**src/rtl/tx_package_pkg.sv**
```systemverilog
// Shared definitions for the framed UART transmit path: byte width,
// payload buffer depth and the frame sequencer state encoding.
package tx_package_pkg;

  localparam int BYTE       = 8;
  localparam int FIFO_DEPTH = 128;

  typedef enum logic [1:0] {
    ST_IDLE    = 2'd0,
    ST_SOF     = 2'd1,
    ST_PAYLOAD = 2'd2,
    ST_EOF     = 2'd3
  } state_t;

endpackage

```
**src/rtl/tx_fifo.sv**
```systemverilog
// Synchronous first-word-fall-through FIFO used as the payload buffer.
// A push while full and a pop while empty are ignored; a simultaneous
// push and pop both take effect and leave the count unchanged.
module tx_fifo #(
  parameter int DEPTH = 128,
  parameter int WIDTH = 8
) (
  input  logic                       clk,
  input  logic                       resetn,
  input  logic                       push,
  input  logic                       pop,
  input  logic [WIDTH-1:0]           din,
  output logic [WIDTH-1:0]           dout,
  output logic [$clog2(DEPTH+1)-1:0] count,
  output logic                       full,
  output logic                       empty
);

  localparam int PTR_W = $clog2(DEPTH);
  localparam int CNT_W = $clog2(DEPTH + 1);

  logic [WIDTH-1:0] mem [DEPTH];
  logic [PTR_W-1:0] wr_ptr;
  logic [PTR_W-1:0] rd_ptr;
  logic             do_push;
  logic             do_pop;

  function automatic logic [PTR_W-1:0] next_ptr(input logic [PTR_W-1:0] p);
    return (p == PTR_W'(DEPTH - 1)) ? '0 : p + 1'b1;
  endfunction

  assign full    = (count == CNT_W'(DEPTH));
  assign empty   = (count == '0);
  assign do_push = push && !full;
  assign do_pop  = pop && !empty;
  assign dout    = mem[rd_ptr];

  // Storage write; contents need no reset because count gates every read.
  always_ff @(posedge clk) begin
    if (do_push) mem[wr_ptr] <= din;
  end

  // Pointer and occupancy bookkeeping.
  always_ff @(posedge clk or negedge resetn) begin
    if (!resetn) begin
      wr_ptr <= '0;
      rd_ptr <= '0;
      count  <= '0;
    end else begin
      if (do_push) wr_ptr <= next_ptr(wr_ptr);
      if (do_pop)  rd_ptr <= next_ptr(rd_ptr);
      case ({do_push, do_pop})
        2'b10:   count <= count + 1'b1;
        2'b01:   count <= count - 1'b1;
        default: count <= count;
      endcase
    end
  end

endmodule

```
**src/rtl/tx_package.sv**
```systemverilog
// Frame builder in front of a UART transmitter: buffers payload bytes and,
// once a full frame is available, emits SOF pattern, payload (with an
// optional substituted window) and an optional EOF pattern.
module tx_package
  import tx_package_pkg::*;
#(
  parameter logic [15:0] SOFPATTERN = 16'hEB90,
  parameter bit          EOFENABLE  = 1'b1,
  parameter logic [15:0] EOFPATTERN = 16'h90EB,
  parameter int          FRAMECNT   = 64,
  parameter bit          SUB        = 1'b1,
  parameter int          SUBPOS     = 2,
  parameter int          SUBLENGTH  = 8
) (
  input  logic                      clk,
  input  logic                      resetn,
  input  logic                      enable,
  input  logic                      payload_valid,
  input  logic [BYTE-1:0]           payload_data,
  output logic                      payload_ready,
  input  logic                      sub_data_valid,
  input  logic [SUBLENGTH*BYTE-1:0] sub_data,
  output logic [BYTE-1:0]           tx_data,
  output logic                      tx_data_valid,
  input  logic                      tx_ready,
  output logic                      frame_busy,
  output logic                      frame_done,
  output logic [10:0]               frame_count
);

  localparam int                CNT_W     = $clog2(FIFO_DEPTH + 1);
  localparam logic [CNT_W-1:0]  FRAME_LEN = CNT_W'(FRAMECNT);
  localparam logic [6:0]        LAST_IDX  = 7'(FRAMECNT - 1);

  state_t                    state;
  logic [6:0]                idx;
  logic [BYTE-1:0]           hdr_byte;
  logic [BYTE-1:0]           fifo_dout;
  logic [BYTE-1:0]           sub_byte;
  logic [SUBLENGTH*BYTE-1:0] pending_sub;
  logic [SUBLENGTH*BYTE-1:0] active_sub;
  logic [CNT_W-1:0]          fifo_count;
  logic                      fifo_full;
  logic                      fifo_empty;
  logic                      push;
  logic                      pop;
  logic                      accept;
  logic                      in_sub;

  assign payload_ready = !fifo_full;
  assign push          = payload_valid && payload_ready;
  assign accept        = tx_data_valid && tx_ready;
  // Every payload position consumes one buffered byte, substituted or not.
  assign pop           = accept && (state == ST_PAYLOAD) && !fifo_empty;

  tx_fifo #(
    .DEPTH (FIFO_DEPTH),
    .WIDTH (BYTE)
  ) u_fifo (
    .clk    (clk),
    .resetn (resetn),
    .push   (push),
    .pop    (pop),
    .din    (payload_data),
    .dout   (fifo_dout),
    .count  (fifo_count),
    .full   (fifo_full),
    .empty  (fifo_empty)
  );

  // Select the substitution byte for the current payload index, first byte in the MSBs.
  always_comb begin
    in_sub   = 1'b0;
    sub_byte = '0;
    for (int k = 0; k < SUBLENGTH; k++) begin
      if (SUB && (idx == 7'(SUBPOS + k))) begin
        in_sub   = 1'b1;
        sub_byte = active_sub[SUBLENGTH*BYTE-1-BYTE*k -: BYTE];
      end
    end
  end

  // Output byte: header/trailer register outside PAYLOAD, buffer head or substitution inside.
  always_comb begin
    tx_data = hdr_byte;
    if (state == ST_PAYLOAD) tx_data = in_sub ? sub_byte : fifo_dout;
  end

  // Substitution bytes may arrive at any time; they wait here until a frame starts.
  always_ff @(posedge clk or negedge resetn) begin
    if (!resetn)             pending_sub <= '0;
    else if (sub_data_valid) pending_sub <= sub_data;
  end

  // Frame sequencer with registered handshake and status outputs.
  always_ff @(posedge clk or negedge resetn) begin
    if (!resetn) begin
      state         <= ST_IDLE;
      idx           <= '0;
      hdr_byte      <= '0;
      tx_data_valid <= 1'b0;
      frame_busy    <= 1'b0;
      frame_done    <= 1'b0;
      frame_count   <= '0;
      active_sub    <= '0;
    end else begin
      frame_done <= 1'b0;
      case (state)
        ST_IDLE: begin
          if (enable && (fifo_count >= FRAME_LEN)) begin
            state         <= ST_SOF;
            idx           <= '0;
            hdr_byte      <= SOFPATTERN[15:8];
            tx_data_valid <= 1'b1;
            frame_busy    <= 1'b1;
            active_sub    <= pending_sub;
          end
        end
        ST_SOF: begin
          if (accept) begin
            if (idx == 7'd0) begin
              idx      <= 7'd1;
              hdr_byte <= SOFPATTERN[7:0];
            end else begin
              state    <= ST_PAYLOAD;
              idx      <= '0;
              hdr_byte <= '0;
            end
          end
        end
        ST_PAYLOAD: begin
          if (accept) begin
            if (idx != LAST_IDX) begin
              idx <= idx + 7'd1;
            end else if (EOFENABLE) begin
              state    <= ST_EOF;
              idx      <= '0;
              hdr_byte <= EOFPATTERN[15:8];
            end else begin
              state         <= ST_IDLE;
              idx           <= '0;
              hdr_byte      <= '0;
              tx_data_valid <= 1'b0;
              frame_busy    <= 1'b0;
              frame_done    <= 1'b1;
              frame_count   <= frame_count + 11'd1;
            end
          end
        end
        ST_EOF: begin
          if (accept) begin
            if (idx == 7'd0) begin
              idx      <= 7'd1;
              hdr_byte <= EOFPATTERN[7:0];
            end else begin
              state         <= ST_IDLE;
              idx           <= '0;
              hdr_byte      <= '0;
              tx_data_valid <= 1'b0;
              frame_busy    <= 1'b0;
              frame_done    <= 1'b1;
              frame_count   <= frame_count + 11'd1;
            end
          end
        end
        default: state <= ST_IDLE;
      endcase
    end
  end

endmodule

```
**config.mk**
```make
export PLATFORM = ihp-sg13g2
export DESIGN_NAME = tx_package
export DESIGN_NICKNAME = d
export VERILOG_FILES = /design/src/rtl/tx_package_pkg.sv /design/src/rtl/tx_fifo.sv /design/src/rtl/tx_package.sv
export SDC_FILE = /design/constraint.sdc
export NUM_CORES = 1
export LEC_CHECK = 0
export BUFFER_PORTS_ARGS = -buffer_cell sg13g2_buf_2
export CELL_PAD_IN_SITES_DETAIL_PLACEMENT = 1
export CELL_PAD_IN_SITES_GLOBAL_PLACEMENT = 2
export CORE_UTILIZATION = 44
export CTS_CLUSTER_DIAMETER = 100
export CTS_CLUSTER_SIZE = 5
export DETAILED_ROUTE_END_ITERATION = 7
export GPL_TIMING_DRIVEN = 0
export PLACE_DENSITY_LB_ADDON = 0.1
export SKIP_CTS_REPAIR_TIMING = 1
export SLEW_MARGIN = 10
export SYNTH_ARGS = -nofsm -noshare
export SYNTH_HDL_FRONTEND = slang
export SYNTH_SLANG_ARGS = --single-unit
```
**constraint.sdc**
```tcl
create_clock -name clk -period 1.75 [get_ports clk]
set_input_delay 0.525 -clock clk [delete_from_list [all_inputs] [get_ports clk]]
set_output_delay 0.525 -clock clk [all_outputs]
set_load 0.005 [all_outputs]
```
==> results of run 1 <==
[routing by layer]
layer / vias to the layer above / part of all wire / wire (um) / track usage
Metal1: 17951 / - / - / -
Metal2: 18447 / 0.49 / 154400 / 0.3322
Metal3: 1037 / 0.47 / 146100 / 0.2466
Metal4: 30 / 0.039 / 12300 / 0.006679
Metal5: - / 0.0024 / 762 / 0.0004091
[cells by family after synthesis]
group / after synthesis
xor+xnor: 35
compound gates: 187
simple gates: 508
flops: 1199
mux: 1466
buf+inv: 488
other cells: 1
[worst max-delay path by stage]
| stage | cells past startpoint | to |
|---|---|---|
| 2_1_floorplan | 9 | tx_data[5] |
| 3_3_place_gp | 10 | tx_data[6] |
| 3_5_place_dp | 14 | tx_data[2] |
| 4_1_cts | 14 | tx_data[2] |
| 5_1_grt | 14 | tx_data[2] |
| 6_report | 14 | tx_data[6] |
[stage by stage]
step	instance area [um^2]	utilization	cells	TNS [ns]	hold slack, ns
2_1_floorplan	112500	-	4907	-0.01933	0.2680
3_3_place_gp	113300	0.4805	4997	-397.65	0.2711
3_5_place_dp	115200	0.4887	5262	-273.40	0.2781
4_1_cts	130500	0.5536	5600	-137.85	0.1312
5_1_grt	134800	0.5717	5700	-40.91	0.1192
6_report	134800	0.5718	5705	-18.28	0.2756
[cells in the final DEF, fill, tap and decap left out, types with 3 or more instances in the layout]
| cell | count |
|---|---|
| sg13g2_a21oi_1 | 27 |
| sg13g2_nor2_1 | 99 |
| sg13g2_and4_1 | 7 |
| sg13g2_and3_1 | 7 |
| sg13g2_tiehi | 1024 |
| sg13g2_buf_16 | 420 |
| sg13g2_nor2b_2 | 5 |
| sg13g2_antennanp | 6 |
| sg13g2_xor2_1 | 5 |
| sg13g2_nor4_1 | 7 |
| sg13g2_xnor2_1 | 30 |
| sg13g2_nor4_2 | 8 |
| sg13g2_nand2_2 | 16 |
| sg13g2_buf_4 | 88 |
| sg13g2_inv_1 | 23 |
| sg13g2_buf_2 | 161 |
| sg13g2_buf_8 | 205 |
| sg13g2_nand2_1 | 66 |
| sg13g2_mux4_1 | 251 |
| sg13g2_dlygate4sd2_1 | 10 |
| sg13g2_a21oi_2 | 7 |
| sg13g2_dfrbpq_2 | 3 |
| sg13g2_nor2_2 | 78 |
| sg13g2_a22oi_1 | 61 |
| sg13g2_and2_1 | 21 |
| sg13g2_nand4_1 | 24 |
| sg13g2_nand2b_1 | 46 |
| sg13g2_dfrbpq_1 | 1196 |
| sg13g2_nand3b_1 | 7 |
| sg13g2_a21o_1 | 6 |
| sg13g2_a221oi_1 | 22 |
| sg13g2_or2_1 | 9 |
| sg13g2_nand3_1 | 53 |
| sg13g2_inv_2 | 3 |
| sg13g2_o21ai_1 | 63 |
| sg13g2_nor3_1 | 19 |
| sg13g2_mux2_1 | 1213 |
| sg13g2_nor3_2 | 11 |
| sg13g2_nor2b_1 | 19 |
| sg13g2_buf_1 | 369 |
[power by group through the flow]
| stage | clock network, uW | registers, uW | logic (uW) |
|---|---|---|---|
| finish | 39100 | 46600 | 8920 |
| global route | 40200 | 46900 | 9500 |
| CTS | 39000 | 46500 | 8670 |
| detailed placement | 0 | 46800 | 8560 |
| global placement | 0 | 46600 | 8250 |
| floorplan | 0 | 46000 | 6250 |
[critical path: cells and delay by family (launching register included)]
kind            cells  cell delay (ns)
flops               1             0.16
buf+inv             8             1.06
compound gates      2             0.63
simple gates        4             0.56
[layout make-up]
cell class                 count  area, um^2
antenna                        6       32.66
buffer                       458        8123
clock buffer                 337       15290
clock inverter                 1       5.443
fill                       12807      100900
inverter                      26       152.4
multi-input combinational   2196       38970
sequential                  1199       58740
tie                         1024        7432
timing repair buffer         458        6038
[sequential cells by signal, indices dropped and copies added (netlist names), 2 cells and up]
signal and count:
u_fifo.rd_ptr 7, u_fifo.mem 1024, u_fifo.count 8, frame_count 11, state 2, hdr_byte 3
idx 7, pending_sub 64, active_sub 64, u_fifo.wr_ptr 7
==> tab_implementation.tex, run 1 <==
\begin{tabular}{lr}
\hline
Metric & Value \\
\hline
\multicolumn{2}{l}{\textbf{Run status}} \\
Result of the run & finished with violations \\
Failing checks & max-fanout violations, negative setup slack \\
\multicolumn{2}{l}{\textbf{Clock tree}} \\
Clock Sink Count & 1,199 \\
CTS tree & built \\
Buffer depth of the longest clock path & 4 \\
Clock-pin slew on the worst setup and hold paths & 0.02 ns \\
Cell at the root of the clock tree & sg13g2\_buf\_16 \\
Clock buffers created by TritonCTS & 321 \\
Clock network latency to the later pin of the worst-skew pair & 0.44 ns \\
H-Tree Depth & 6 \\
\multicolumn{2}{l}{\textbf{Worst setup path}} \\
Arrival time worst endpoint & 2.90 ns \\
Beginning of the critical path & u\_fifo.rd\_ptr[2] \\
Largest fanout of any net on the critical path & 8 \\
Critical path's largest stage delay & 0.36 ns \\
Critical path cell sequence & buf\_4 -> buf\_4 -> inv\_1 -> buf\_4 -> buf\_8 -> buf\_2 -> buf\_8 -> nor2\_1 -> nor3\_1 -> o21ai\_1 -> a221oi\_1 -> nor4\_2 -> nor3\_2 -> buf\_2 \\
Slowest cell on the critical path & sg13g2\_a221oi\_1 \\
Data required time of the worst path & 1.22 ns \\
Worst R2R End & u\_fifo.mem[117][6] \\
Launching point of the worst reg2reg path & u\_fifo.count[1] \\
CP dominant cell by count & sg13g2\_buf\_4 \\
Type of the worst setup path & flip-flop to output port \\
Minimum setup slack among reg-to-reg paths & -0.06 ns \\
CP Capture Type & output port \\
Count of cells along the worst register-to-register path & 13 \\
Crit start category & flip-flop \\
\multicolumn{2}{l}{\textbf{Global route}} \\
Number of global-route vias before repair & 39,107 \\
Global-route wire length before repair & 411,700 um \\
Global route total overflow & 0 \\
Largest net degree at the start of global routing & 17 \\
Total GRT Usage & 0.1447 \\
Antenna violations before repair & 5 \\
\multicolumn{2}{l}{\textbf{Pwr}} \\
Part of the total power dissipated in the clock network & 0.413 \\
Total Power & 94,620 uW \\
Areal power density over the cells & 702.0 mW/mm\^{}2 \\
Cell internal power dissipation & 77,570 uW \\
Worst VDD drop & 19.43 mV \\
Standby leakage power & 7.098 uW \\
Sw Share & 0.1801 \\
Part of the power in combinational logic & 0.094 \\
Switching power & 17,040 uW \\
Sequential group share of total power & 0.492 \\
\multicolumn{2}{l}{\textbf{Min path}} \\
Launch instance of the worst min-delay path & sub\_data[3] \\
Hold path endpoint & pending\_sub[3] \\
Worst hold stages & 2 \\
Hold Path Class & input pin to flip-flop \\
\multicolumn{2}{l}{\textbf{STA}} \\
Min Tclk post-route & 3.424 ns \\
Worst Clk Skew & 0.009223 ns \\
Pins over their fanout limit & 3 \\
Transition time at the pin with the least slew margin & 0.6240 ns \\
Unrepaired setup endpoints after global routing & true \\
Achievable frequency & 292.1 MHz \\
Max transition margin & 0.7511 \\
Final hold vios & 0 \\
Fraction of the cycle the final worst path needs & 1.956 \\
Worst Setup Slack, final & -1.674 ns \\
Setup violators final & 200 \\
Slew Limit Fails & 0 \\
\multicolumn{2}{l}{\textbf{Routing}} \\
Number of vias per cell after detailed routing & 6.567 \\
Initial DRC Count & 2,693 \\
Total vias in the final route & 37,465 \\
Total Routed Length & 313,600 um \\
WL per Instance & 54.96 um \\
DRC violations left & 0 \\
Count of nets left with antenna violations after detail routing & 0 \\
Pre-Repair DR Iteration Count & 5 \\
\multicolumn{2}{l}{\textbf{Logic synthesis}} \\
Avg Synthesized Cell Area & 26.95 um\^{}2 \\
Sequential cell area fraction in the yosys report & 0.5612 \\
Post-synthesis cell area & 0.1047 mm\^{}2 \\
Dominant combinational cell family by area after synthesis & multiplexers \\
Post-synth top area cell & sg13g2\_dfrbpq\_1 \\
Yosys warnings & 1 \\
Area fraction of the dominant cell type after synthesis & 0.5612 \\
Multiplexer share of the synthesized area & 0.3020 \\
Count of distinct cell types in the synthesized netlist & 43 \\
Share of the synthesized area in compound gates (AO/OA/AOI/OAI) & 0.01868 \\
Synthesized netlist cell count & 3,884 \\
Xor and xnor area share after synthesis & 0.004854 \\
Synthesized-area fraction occupied by and/or/nand/nor cells & 0.04395 \\
Top FF cell, synth & sg13g2\_dfrbpq\_1 \\
Flop and latch count out of synthesis & 1,199 \\
Most frequent cell after synthesis & sg13g2\_mux2\_1 \\
Leading post-synthesis cells by instance count & sg13g2\_mux2\_1 (1,215), sg13g2\_dfrbpq\_1 (1,199), sg13g2\_mux4\_1 (251) \\
Top area cells in the synthesized netlist & sg13g2\_dfrbpq\_1 (56\%), sg13g2\_mux2\_1 (21\%), sg13g2\_mux4\_1 (9.1\%) \\
\multicolumn{2}{l}{\textbf{Layout}} \\
Share of cells above drive strength 1 & 0.1776 \\
Post-layout nets & 5,762 \\
Area growth syn-to-layout & 28.77\% \\
\multicolumn{2}{l}{\textbf{Floorplan}} \\
Starting Density & 0.4440 \\
Top-Level Pins & 101 \\
Count of standard-cell rows & 128 \\
Well tap count & 0 \\
Core area & 0.2357 mm\^{}2 \\
DIE WIDTH & 522.7 um \\
Die outline area & 0.2732 mm\^{}2 \\
Die Y-Extent & 522.7 um \\
\multicolumn{2}{l}{\textbf{Run}} \\
Max-capacitance violation count & 0 \\
\multicolumn{2}{l}{\textbf{Placed design}} \\
Worst slack at placement & -3.293 ns \\
Post-DP HPWL & 237,000 um \\
Count of buffers inserted at the top-level ports & 90 \\
Weighted congestion at the end of routability-driven global placement & 0.4957 \\
\hline
\end{tabular}
Note: power is estimated with default switching activity, not from simulation.
==> inputs of run 2 (changes only) <==
ABC_AREA = 1   (was default)
CORE_UTILIZATION = 38   (was 44)
==> run 2 against run 1 <==
Effect of this change: the run still ends with max-fanout violations, negative setup slack unresolved; fmax fell by 12%; flip-flop and latch count did not move; register-to-register slack got worse by 0.79 ns; critical path type unchanged; largest cell class unchanged.
==> tab_implementation.tex, run 2 <==
\begin{tabular}{lr}
\hline
Metric & Value \\
\hline
\multicolumn{2}{l}{\textbf{Min path}} \\
Hold Path Class & input pin to flip-flop \\
Launch instance of the worst min-delay path & sub\_data[7] \\
Hold path endpoint & pending\_sub[7] \\
Worst hold stages & 3 (+1) \\
\multicolumn{2}{l}{\textbf{Global route}} \\
Number of global-route vias before repair & 54,332 (+39\%) \\
Antenna violations before repair & 27 (+22) \\
Largest net degree at the start of global routing & 17 (unchanged) \\
Total GRT Usage & 0.1881 (+0.04343) \\
Global-route wire length before repair & 595,200 um (+45\%) \\
Global route total overflow & 0 (unchanged) \\
\multicolumn{2}{l}{\textbf{Layout}} \\
Area growth syn-to-layout & 32.32\% \\
Post-layout nets & 8,502 (+48\%) \\
Share of cells above drive strength 1 & 0.1455 (-0.03206) \\
Filler Cell Count & 17,745 (+39\%) \\
Max FFs per register & 1,024 (unchanged) \\
Most common cell after layout, fill and taps aside & sg13g2\_nand2\_1 \\
Top library cells by usage in the layout, fill and taps aside & sg13g2\_nand2\_1 (1,497), sg13g2\_o21ai\_1 (1,226), sg13g2\_dfrbpq\_1 (1,193), sg13g2\_tiehi (1,024), sg13g2\_nand3\_1 (615) \\
Final non-filler cell area & 0.1370 mm\^{}2 (+1.6\%) \\
Largest regs & u\_fifo.mem x1024, active\_sub x64, pending\_sub x64 \\
Most flop-heavy register & u\_fifo.mem \\
Post-route non-filler standard cell count & 8,461 (+48\%) \\
\multicolumn{2}{l}{\textbf{Routing}} \\
Metal3 routed wirelength & 219,500 um (+50\%) \\
Number of vias per cell after detailed routing & 6.770 (+3.1\%) \\
Routed length on Metal4 & 46,000 um (+270\%) \\
Pre-Repair DR Iteration Count & 7 (+2) \\
WL per Instance & 55.32 um (+0.66\%) \\
Total Routed Length & 468,100 um (+49\%) \\
Count of nets left with antenna violations after detail routing & 0 (unchanged) \\
WL Metal2 & 192,400 um (+25\%) \\
Total vias in the final route & 57,285 (+53\%) \\
DRC violations left & 0 (unchanged) \\
Initial DRC Count & 6,690 (+150\%) \\
\multicolumn{2}{l}{\textbf{Pwr}} \\
Part of the total power dissipated in the clock network & 0.283 (-0.130) \\
Standby leakage power & 8.592 uW (+21\%) \\
Total Power & 139,400 uW (+47\%) \\
Worst VDD drop & 41.47 mV (+110\%) \\
Areal power density over the cells & 1017 mW/mm\^{}2 (+45\%) \\
Switching power & 46,800 uW (+170\%) \\
Cell internal power dissipation & 92,560 uW (+19\%) \\
Part of the power in combinational logic & 0.330 (+0.236) \\
Sw Share & 0.3358 (+0.1557) \\
Sequential group share of total power & 0.387 (-0.105) \\
\multicolumn{2}{l}{\textbf{STA}} \\
Final worst hold slack & 0.2397 ns (-0.03593 ns) \\
Transition time at the pin with the least slew margin & 0.8550 ns (+0.2310 ns) \\
Slew Limit Fails & 0 (unchanged) \\
Unrepaired setup endpoints after global routing & true \\
Min Tclk post-route & 3.912 ns (+0.4883 ns) \\
Fraction of the cycle the final worst path needs & 2.235 (+0.2791) \\
Max transition margin & 0.6590 (-0.09212) \\
Worst Setup Slack, final & -2.162 ns (-0.4883 ns) \\
Pins over their fanout limit & 6 (+3) \\
Worst Clk Skew & 0.02300 ns (+0.01378 ns) \\
Final hold vios & 0 (unchanged) \\
Achievable frequency & 255.6 MHz (-12\%) \\
Setup violators final & 959 (+380\%) \\
\multicolumn{2}{l}{\textbf{Logic synthesis}} \\
Synthesized netlist cell count & 6,410 (+65\%) \\
Post-synth top area cell & sg13g2\_dfrbpq\_1 \\
Leading post-synthesis cells by instance count & sg13g2\_nand2\_1 (1,518), sg13g2\_o21ai\_1 (1,226), sg13g2\_dfrbpq\_1 (1,199) \\
Most frequent cell after synthesis & sg13g2\_nand2\_1 \\
Top area cells in the synthesized netlist & sg13g2\_dfrbpq\_1 (57\%), sg13g2\_o21ai\_1 (11\%), sg13g2\_nand2\_1 (11\%) \\
Yosys warnings & 1 (unchanged) \\
Area fraction of the dominant cell type after synthesis & 0.5674 (+0.006253) \\
Avg Synthesized Cell Area & 16.15 um\^{}2 (-40\%) \\
Post-synthesis cell area & 0.1035 mm\^{}2 (-1.1\%) \\
Flop and latch count out of synthesis & 1,199 (unchanged) \\
Top FF cell, synth & sg13g2\_dfrbpq\_1 \\
Sequential cell area fraction in the yosys report & 0.5674 (+0.006253) \\
Count of distinct cell types in the synthesized netlist & 35 (-19\%) \\
\multicolumn{2}{l}{\textbf{Placed design}} \\
Worst slack at placement & -3.479 ns (-0.1859 ns) \\
Count of buffers inserted at the top-level ports & 99 (+10\%) \\
Post-DP Area & 0.1160 mm\^{}2 (+0.66\%) \\
Cells after DPL & 8,027 (+53\%) \\
Post-DP HPWL & 359,200 um (+52\%) \\
Weighted congestion at the end of routability-driven global placement & 0.5473 (+10\%) \\
\multicolumn{2}{l}{\textbf{Clock tree}} \\
Clock Sink Count & 1,199 (unchanged) \\
CTS tree & built \\
Clock-pin slew on the worst setup and hold paths & 0.02 ns (about the same) \\
Clock network latency to the later pin of the worst-skew pair & 0.45 ns (about the same) \\
Buffer depth of the longest clock path & 4 (unchanged) \\
Cell at the root of the clock tree & sg13g2\_buf\_16 \\
H-Tree Depth & 6 (unchanged) \\
Clock buffers created by TritonCTS & 321 (unchanged) \\
\multicolumn{2}{l}{\textbf{Floorplan}} \\
Die outline area & 0.3102 mm\^{}2 (+14\%) \\
Top-Level Pins & 101 (unchanged) \\
Core area & 0.2700 mm\^{}2 (+15\%) \\
Starting Density & 0.3835 (-0.06056) \\
Count of standard-cell rows & 137 (+7.0\%) \\
Well tap count & 0 (unchanged) \\
DIE WIDTH & 556.9 um (+6.5\%) \\
Die Y-Extent & 556.9 um (+6.5\%) \\
\multicolumn{2}{l}{\textbf{Worst setup path}} \\
Largest fanout of any net on the critical path & 12 (+4) \\
Minimum setup slack among reg-to-reg paths & -0.85 ns (-0.79 ns) \\
Launching point of the worst reg2reg path & u\_fifo.wr\_ptr[0] \\
CP bufs+invs & 9 (+1) \\
Worst R2R End & u\_fifo.mem[71][1] \\
Critical path's largest stage delay & 0.36 ns (about the same) \\
Type of the worst setup path & flip-flop to output port \\
CP Capture Type & output port \\
Dominant delay contributor by cell family on the critical path & buffers and inverters \\
Crit start category & flip-flop \\
Data required time of the worst path & 1.22 ns (about the same) \\
CP dominant cell by count & sg13g2\_nand3\_1 \\
Arrival time worst endpoint & 3.39 ns (+0.49 ns) \\
Count of cells along the worst register-to-register path & 10 (-3) \\
Critical path cell sequence & buf\_8 -> inv\_8 -> buf\_16 -> buf\_16 -> buf\_4 -> buf\_8 -> buf\_2 -> buf\_8 -> nand2b\_1 -> nand3\_1 -> nand3\_1 -> nand3\_1 -> a21oi\_2 -> nor3\_2 -> o21ai\_1 -> nand3\_1 -> a22oi\_1 -> buf\_2 \\
Slowest cell on the critical path & sg13g2\_nand3\_1 \\
\multicolumn{2}{l}{\textbf{Run}} \\
Max-capacitance violation count & 0 (unchanged) \\
\multicolumn{2}{l}{\textbf{Run status}} \\
Failing checks & max-fanout violations, negative setup slack \\
Result of the run & finished with violations \\
\hline
\end{tabular}
[run 2: cell types whose count changed after synthesis, sizes merged, moves of 221 or more]
cell / change
nand2b: +399
o21ai: +1163
nand3: +562
buf: +221
nand2: +1450
mux2: -1215
mux4: -251
[run 2: layout make-up]
class                      count  area, um^2  area share
clock buffer                 337       15290      0.1116
antenna                       22       119.8   0.0008743
multi-input combinational   4387       37820      0.2761
clock inverter                 1       5.443  0.00003974
sequential                  1199       58750      0.4289
timing repair buffer         675        8188     0.05978
buffer                       663        8484     0.06194
inverter                     153       890.9    0.006504
tie                         1024        7432     0.05426
[run 2: per-layer routing]
metal   GRT usage  share of wire  vias to the layer above
Metal3     0.3267           0.47                     3434
Metal1          -              -                    25417
Metal4    0.02882          0.098                      410
Metal2     0.3926           0.41                    28024
Metal5    0.01010          0.022                        -
[run 2: through the flow]
step / setup TNS (ns) / util
final: -234.70 / 0.5074
after global routing: -344.22 / 0.5072
after CTS: -593.75 / 0.4862
after detailed placement: -679.26 / 0.4296
after global placement: -559.16 / 0.4163
after floorplan: -0.09023 / -
[run 2: kinds of logic (layout without fill, tap and decap cells)]
| logic type | after synthesis | in the layout | share of synthesized area |
|---|---|---|---|
| compound gates | 1595 | 1595 | 0.1434 |
| xor+xnor | 29 | 29 | 0.004067 |
| buf+inv | 823 | 1829 | 0.06950 |
| flops | 1199 | 1199 | 0.5674 |
| other cells | 1 | 1046 | 0.00007011 |
| simple gates | 2763 | 2763 | 0.2155 |
[run 2: tightest hold or removal path, cell delays in order]
cell	delay (ns)
sg13g2_buf_2	0.06
sg13g2_nand2_1	0.04
sg13g2_o21ai_1	0.04
[run 2: power by group through the flow]
stage | clock network (uW) | logic [uW] | registers [uW]
CTS | 39100 | 39800 | 53700
global placement | 0 | 35500 | 53800
detailed placement | 0 | 39600 | 53900
floorplan | 0 | 17100 | 52600
global route | 40400 | 47300 | 54400
finish | 39500 | 46000 | 53900
[run 2: how the worst max path moves through the flow]
stage / start / end / cells past startpoint
floorplan: tx_ready / u_fifo.count[7] / 15
global placement: u_fifo.rd_ptr[2] / tx_data[7] / 11
detailed placement: u_fifo.rd_ptr[2] / tx_data[1] / 16
CTS: u_fifo.rd_ptr[2] / tx_data[1] / 16
global route: u_fifo.rd_ptr[0] / tx_data[3] / 18
finish: u_fifo.rd_ptr[0] / tx_data[7] / 18
